[src/rtl/arith_pkg.sv]
// rtl/arith_pkg.sv - shared types and constants for sequential arithmetic blocks
package arith_pkg;

  localparam int WIDTH_DEFAULT = 4;

  typedef enum logic [1:0] {
    IDLE = 2'd0,
    RUN  = 2'd1,
    DONE = 2'd2
  } state_t;

endpackage

[src/rtl/rca_n.sv]
// rtl/rca_n.sv - parameterised ripple-carry adder built from full-adder cells
module rca_n #(
  parameter int WIDTH = 4
) (
  input  logic [WIDTH-1:0] a,
  input  logic [WIDTH-1:0] b,
  input  logic             cin,
  output logic [WIDTH-1:0] sum,
  output logic             cout
);

  logic [WIDTH:0] c;

  assign c[0] = cin;

  for (genvar i = 0; i < WIDTH; i++) begin : g_fa
    assign sum[i]  = a[i] ^ b[i] ^ c[i];
    assign c[i+1]  = (a[i] & b[i]) | (c[i] & (a[i] ^ b[i]));
  end

  assign cout = c[WIDTH];

endmodule

[src/rtl/seq_mult4.sv]
// rtl/seq_mult4.sv - shift-and-add unsigned multiplier, one partial product per clock
module seq_mult4
  import arith_pkg::*;
#(
  parameter int WIDTH = WIDTH_DEFAULT
) (
  input  logic               clk,
  input  logic               rst,
  input  logic               start,
  input  logic [WIDTH-1:0]   a,
  input  logic [WIDTH-1:0]   b,
  output logic               busy,
  output logic               done,
  output logic [2*WIDTH-1:0] p
);

  localparam int CW = $clog2(WIDTH) + 1;
  localparam logic [CW-1:0] LAST = CW'(WIDTH - 1);

  state_t           state;
  logic [WIDTH-1:0] m;
  logic [WIDTH-1:0] q;
  logic [WIDTH-1:0] acc;
  logic [CW-1:0]    cnt;

  logic [WIDTH-1:0] sum;
  logic             cout;
  logic             c_add;
  logic [WIDTH-1:0] acc_add;
  logic [WIDTH-1:0] acc_nxt;
  logic [WIDTH-1:0] q_nxt;

  rca_n #(.WIDTH(WIDTH)) u_rca (
    .a    (acc),
    .b    (m),
    .cin  (1'b0),
    .sum  (sum),
    .cout (cout)
  );

  // Carry is kept and shifted into the acc MSB so the product stays exact.
  always_comb begin
    c_add   = q[0] ? cout : 1'b0;
    acc_add = q[0] ? sum : acc;
    acc_nxt = {c_add, acc_add[WIDTH-1:1]};
    q_nxt   = {acc_add[0], q[WIDTH-1:1]};
  end

  always_ff @(posedge clk) begin
    if (rst) begin
      state <= IDLE;
      busy  <= 1'b0;
      done  <= 1'b0;
      p     <= '0;
      acc   <= '0;
      q     <= '0;
      m     <= '0;
      cnt   <= '0;
    end else begin
      case (state)
        IDLE: begin
          done <= 1'b0;
          if (start) begin
            m     <= a;
            q     <= b;
            acc   <= '0;
            cnt   <= '0;
            busy  <= 1'b1;
            state <= RUN;
          end
        end
        RUN: begin
          acc <= acc_nxt;
          q   <= q_nxt;
          cnt <= cnt + CW'(1);
          if (cnt == LAST) begin
            p     <= {acc_nxt, q_nxt};
            done  <= 1'b1;
            state <= DONE;
          end
        end
        DONE: begin
          done  <= 1'b0;
          busy  <= 1'b0;
          state <= IDLE;
        end
        default: begin
          done  <= 1'b0;
          busy  <= 1'b0;
          state <= IDLE;
        end
      endcase
    end
  end

endmodule

[config.mk]
export PLATFORM = ihp-sg13g2
export DESIGN_NAME = seq_mult4
export DESIGN_NICKNAME = d
export VERILOG_FILES = /design/src/rtl/arith_pkg.sv /design/src/rtl/rca_n.sv /design/src/rtl/seq_mult4.sv
export SDC_FILE = /design/constraint.sdc
export NUM_CORES = 1
export LEC_CHECK = 0
export BUFFER_PORTS_ARGS = -buffer_cell sg13g2_buf_4
export CAP_MARGIN = 25
export CORE_UTILIZATION = 50
export DETAILED_ROUTE_END_ITERATION = 8
export GPL_ROUTABILITY_DRIVEN = 1
export GPL_TIMING_DRIVEN = 1
export PLACE_DENSITY = 0.84
export SYNTH_ARGS = -nofsm -noshare
export SYNTH_HDL_FRONTEND = slang
export SYNTH_SLANG_ARGS = --single-unit
[constraint.sdc]
create_clock -name clk -period 1.62 [get_ports clk]
set_clock_uncertainty 0.05 [all_clocks]
set_input_delay 0.081 -clock clk [delete_from_list [all_inputs] [get_ports clk]]
set_output_delay 0.081 -clock clk [all_outputs]
set_load 0.03 [all_outputs]
==> results of run 1 <==
## worst min-delay path: cells and delay by family
family	cells	cell delay, ps
buffers and inverters	1	60
AO/OA/AOI/OAI	1	60
AND/OR/NAND/NOR	1	40
## kinds of logic (layout without fill, tap and decap cells)
family,after synthesis,in the layout
buffers and inverters,13,46
XOR/XNOR,3,3
AO/OA/AOI/OAI,39,39
AND/OR/NAND/NOR,80,80
multiplexers,1,1
flip-flops,27,27
other,1,27
## stage by stage
step	worst slack [ps]	power, mW	utilization (%)	instances
floorplan	652	1.01	-	190
detailed placement	444	1.04	63.3	214
finish	408	1.29	65.9	223
global placement	494	1.04	63.3	214
CTS	429	1.29	65.6	222
global route	318	1.33	65.9	223
## worst paths after layout
check             startpoint  endpoint  cells past startpoint
setup / recovery    state[0]      p[7]                      6
hold reg to reg         busy      busy                      2
setup reg to reg    state[0]      p[7]                      6
hold / removal          a[2]      m[2]                      3
## routing by layer
metal | share of wire, % | wire length [microns]
Metal2 | 56 | 2690
Metal3 | 38 | 1860
Metal4 | 5.5 | 268
Metal5 | 0.39 | 19
## power groups by stage
stage	combinational, mW	clock (mW)	sequential, mW
2_1_floorplan	0.0611	0	0.947
3_3_place_gp	0.0874	0	0.949
3_5_place_dp	0.0913	0	0.950
4_1_cts	0.0950	0.261	0.937
5_1_grt	0.109	0.286	0.939
6_report	0.0988	0.253	0.938
## Yosys cell counts (all sizes together)
library cell and n:
and3 1, nor2b 7, or3 3, dfrbpq 27, a22oi 3, and2 3, or4 2, a221oi 3
xnor2 1, nand3 6, nand2 20, buf 4, a21oi 17, nor3 10, a21o 3, xor2 2
or2 2, inv 9, nand4 1, nor2 21, tiehi 1, mux2 1, nor4 2, o21ai 13
nand2b 2
## flip-flops by register name, indices dropped and copies added (netlist names)
name,flops
acc,4
busy,1
cnt,3
done,1
m,4
p,8
q,4
state,2
## area by class of cell
cell class,count,area [sq um]
fill,247,1660
sequential,27,1320
multi-input combinational,123,1160
timing repair buffer,31,397
tie,27,196
clock buffer,5,72.6
inverter,9,49.0
clock inverter,1,5.44
==> impl_metrics.yaml, run 1 <==
outcome:
  outcome: "finished, final reports clean"
grt:
  grt-ovfl-total: 0
  grtUsagemetal3_pct: 8.44
  grt_pass1_wl_microns: 7730
  antenna_found_initial: 0
  grtUsageTotal_pct: 6.31
  first_global_vias: 1271
  grt_max_degree: 9
  use_metal4_pct: 0.343
  use_metal2_pct: 17.6
  busiest_layer: "Metal2"
final_layout:
  diodes: 0
  final_nets: 235
  area_growth_pct: 23.8
  layout_common_cells: "dfrbpq_1 (27), tiehi (27), buf_4 (25), nor2_1 (21), nand2_1 (18)"
  fin_area_sq_um: 3210
  layout-drive-gt1-share_pct: 14.8
detailed_routing:
  ant_nets: 0
  wl_per_cell_microns: 21.7
  vias_per_cell: 5.70
  drtIter0Drc: 108
  drtPass1Iterations: 4
  drc: 0
  num_vias: 1272
  routed_wl_microns: 4850
timing:
  fin_setup_tns_ps: 0
  drv_fanout: 0
  slew_viol_final: 0
  hold_violations: 0
  grt_setup_unrepaired: "no"
  whs_ps: 13.4
  fmax_mhz: 825
  fin_crit_ps: 1210
  finalCritPeriodShare_pct: 74.8
  setup_viol: 0
  relSlewSlack_pct: 91.0
  worst_slew_pin_slew_ps: 225
yosys:
  synth_warnings: 1
  yosys.area_share.simple_pct: 27.7
  synthMuxAreaShare_pct: 0.700
  synth_xor_area_share_pct: 1.68
  synthTopCellsByArea: "dfrbpq_1 (51%), a21oi_1 (6.0%), nor2_1 (5.9%), nand2_1 (5.0%), o21ai_1 (4.6%)"
  yosysSeqAreaShare_pct: 51.1
  syn-cell-area_sq_um: 2590
  synth_top_area_cell: "dfrbpq_1"
  synth_comb_area_leader: "simple AND/OR/NAND/NOR gates"
  synth_seq_cells: 27
  synth_top_area_share_pct: 51.1
  yosysUniqueCellTypes: 32
  avgSynthCellArea_sq_um: 15.8
  synth_compound_area_share_pct: 14.9
  postSynthCellCount: 164
cts:
  ctsHoldBuffers: 2
  numCtsBuffers: 5
  cts_tree: "done"
  cts_setup_buffers: 0
  clock-root-buffer: "buf_4"
  clockBufferDepth: 2
  clk_pin_slew_ps: 50
  cts_resized: 0
  htreeDepth: 2
  clk_latency_ps: 200
  cts.sinks: 27
run:
  drv_cap: 0
die:
  nWellTaps: 0
  rows: 18
  die_w_microns: 107
  die-area_sq_um: 11400
  num_io_pins: 21
  fp.coreArea_sq_um: 4870
  start_util_pct: 53.2
  die_h_microns: 107
setup_path:
  cp_common_cell: "buf_1"
  critPathCaptureType: "flop"
  cp.buffers_inverters: 2
  worstPathArrival_ps: 1220
  slowest_delay_ps: 220
  regToRegSetupSlack_ps: 410
  crit_chain: "buf_1 -> nand2b_2 -> nor3_2 -> buf_1 -> nand2_2 -> o21ai_1"
  start_kind: "flop"
  crit_required_ps: 1630
  critPathSlowestCell: "dfrbpq_1"
  path_max_fanout: 8
  critPathKind: "reg -> reg"
  crit_family: "simple AND/OR/NAND/NOR gates"
pwr:
  power_frac_comb_pct: 7.7
  internal_power_mw: 1.08
  p_leak_nw: 118
  clkPwrFrac_pct: 19.6
  powerDensity_nw_per_um2: 402
  p_seq_share_pct: 72.7
  switching_share_pct: 16.1
  p_sw_mw: 0.207
  ir_worst_vdd_mv: 2.80
worst_hold_path:
  hp-class: "in -> reg"
place:
  globalplace.congestion: 0.483
  place_area_sq_um: 3080
  io_buffers: 20
  dp_hpwl_microns: 3870
(Power assumes the default switching activity.)
==> inputs of run 2 (changes only) <==
PLACE_DENSITY = 0.87   (was 0.84)
clock period = 1.1 ns   (was 1.62 ns; I/O delays follow)
==> impl_metrics.yaml, run 2 (synthesis results as in run 1) <==
outcome:
  outcome: "finished with violations"
  violations: "negative setup slack"
die:
  rows: 18
  die_h_microns: 107
  die-area_sq_um: 11400
  fp.coreArea_sq_um: 4870
  die_w_microns: 107
  num_io_pins: 21
  start_util_pct: 53.2
  nWellTaps: 0
final_layout:
  regMostFlops: "p"
  diodes: 0
  fillCellCount: 241
  layout-drive-gt1-share_pct: 19.5
  layout_common_cells: "tiehi (27), buf_4 (25), dfrbpq_1 (23), nor2_1 (21)"
  fin_area_sq_um: 3380
  area_growth_pct: 30.4
  layout.cells.non_filler: 236
  layout_commonest_cell: "tiehi"
  register_area_sq_um: 1330
  largest_reg_flops: 8
  final_nets: 248
  multi_input_area_sq_um: 1190
  final_util_pct: 69.4
cts:
  clk_pin_slew_ps: 50
  numCtsBuffers: 5
  clock-root-buffer: "buf_4"
  cts_tree: "done"
  clockBufferDepth: 2
  cts.sinks: 27
  clk_latency_ps: 200
  htreeDepth: 2
detailed_routing:
  wl_metal4_microns: 394
  top_layer: "Metal4"
  wl_metal3_microns: 1970
  metal2_length_microns: 2670
  ant_nets: 0
  wl_per_cell_microns: 21.3
  drtIter0Drc: 139
  num_vias: 1373
  vias_per_cell: 5.82
  routed_wl_microns: 5030
  drtPass1Iterations: 5
  drc: 0
place:
  placed_cells: 220
  dp_hpwl_microns: 3840
  globalplace.congestion: 0.492
  place_area_sq_um: 3140
  io_buffers: 20
pwr:
  p_leak_nw: 111
  ir_worst_vdd_mv: 5.72
  powerDensity_nw_per_um2: 567
timing:
  drv_fanout: 0
  fin_crit_ps: 1110
  fmax_mhz: 899
  finalCritPeriodShare_pct: 101
  worst_slew_pin_slew_ps: 274
  relSlewSlack_pct: 89.1
  hold_violations: 0
  setup_viol: 2
  slew_viol_final: 0
  grt_setup_unrepaired: "yes"
  setup_ws_ps: -11.9
setup_path:
  path_max_fanout: 5
  start_kind: "flop"
  worstPathArrival_ps: 1140
  critPathKind: "reg -> reg"
  critPathCaptureType: "flop"
  crit_required_ps: 1130
grt:
  grt_pass1_wl_microns: 7630
  antenna_found_initial: 0
  first_global_vias: 1276
  grt_max_degree: 9
  grtUsageTotal_pct: 6.25
  grt-ovfl-total: 0
worst_hold_path:
  hp-class: "in -> reg"
run:
  drv_cap: 0
-- run 2: cell types whose count changed in the layout (fill, tap and decap cells not counted), sizes merged --
cell         previous run  this run
buf                    33        44
dlygate4sd3             3         5
-- run 2: metal layers --
metal | track usage [%] | up-vias
Metal3 | 9.12 | 66
Metal1 | - | 711
Metal4 | 0.428 | 0
Metal2 | 16.4 | 596
Metal5 | 0 | -
-- run 2: critical path, cell delays in order (launching register included) --
cell      delay [ps]
dfrbpq_2         220
or2_1            120
a221oi_1         250
or4_1            200
nand4_1          110
nand3_1           50
-- run 2: per-stage QoR --
step	hold slack (ps)	setup slack, ps	setup TNS (ps)	power (mW)
2_1_floorplan	122	132	0	1.49
3_3_place_gp	186	94.0	0	1.53
3_5_place_dp	190	75.0	0	1.54
4_1_cts	3.92	58.0	0	1.91
5_1_grt	73.5	-57.8	-204	1.98
6_report	73.0	-11.9	-20.4	1.92
-- run 2: worst paths after layout --
| path | slack [ps] | endpoint | depth (start not counted) | startpoint |
|---|---|---|---|---|
| worst min register to register | 250 | p[7] | 2 | p[7] |
| worst max register to register | -10 | acc[2] | 5 | acc[1] |
| worst max-delay path | -10 | acc[2] | 5 | acc[1] |
| worst min-delay path | 70 | acc[3] | 4 | rst |
-- run 2: power by group --
group	internal, mW	switching [mW]	total (mW)
Sequential	1.36	0.0206	1.38
Combinational	0.0720	0.0874	0.159
Clock	0.171	0.203	0.374
-- run 2: area by class of cell --
| cell class | instances | area share [%] |
|---|---|---|
| clock buffers | 5 | 2.15 |
| clock inverters | 1 | 0.161 |
| inverters | 9 | 1.45 |
| multi-input cells | 123 | 35.3 |
| flip-flops and latches | 27 | 39.4 |
| tie cells | 27 | 5.80 |
| repair buffers | 44 | 15.8 |
-- run 2: what timing repair did --
action                                  CTS  global route
hold buffers                              4             1
endpoints found under the setup margin    0            11
gates resized for setup                   0            11
setup buffers                             0             5
hold endpoints to repair                  4             1
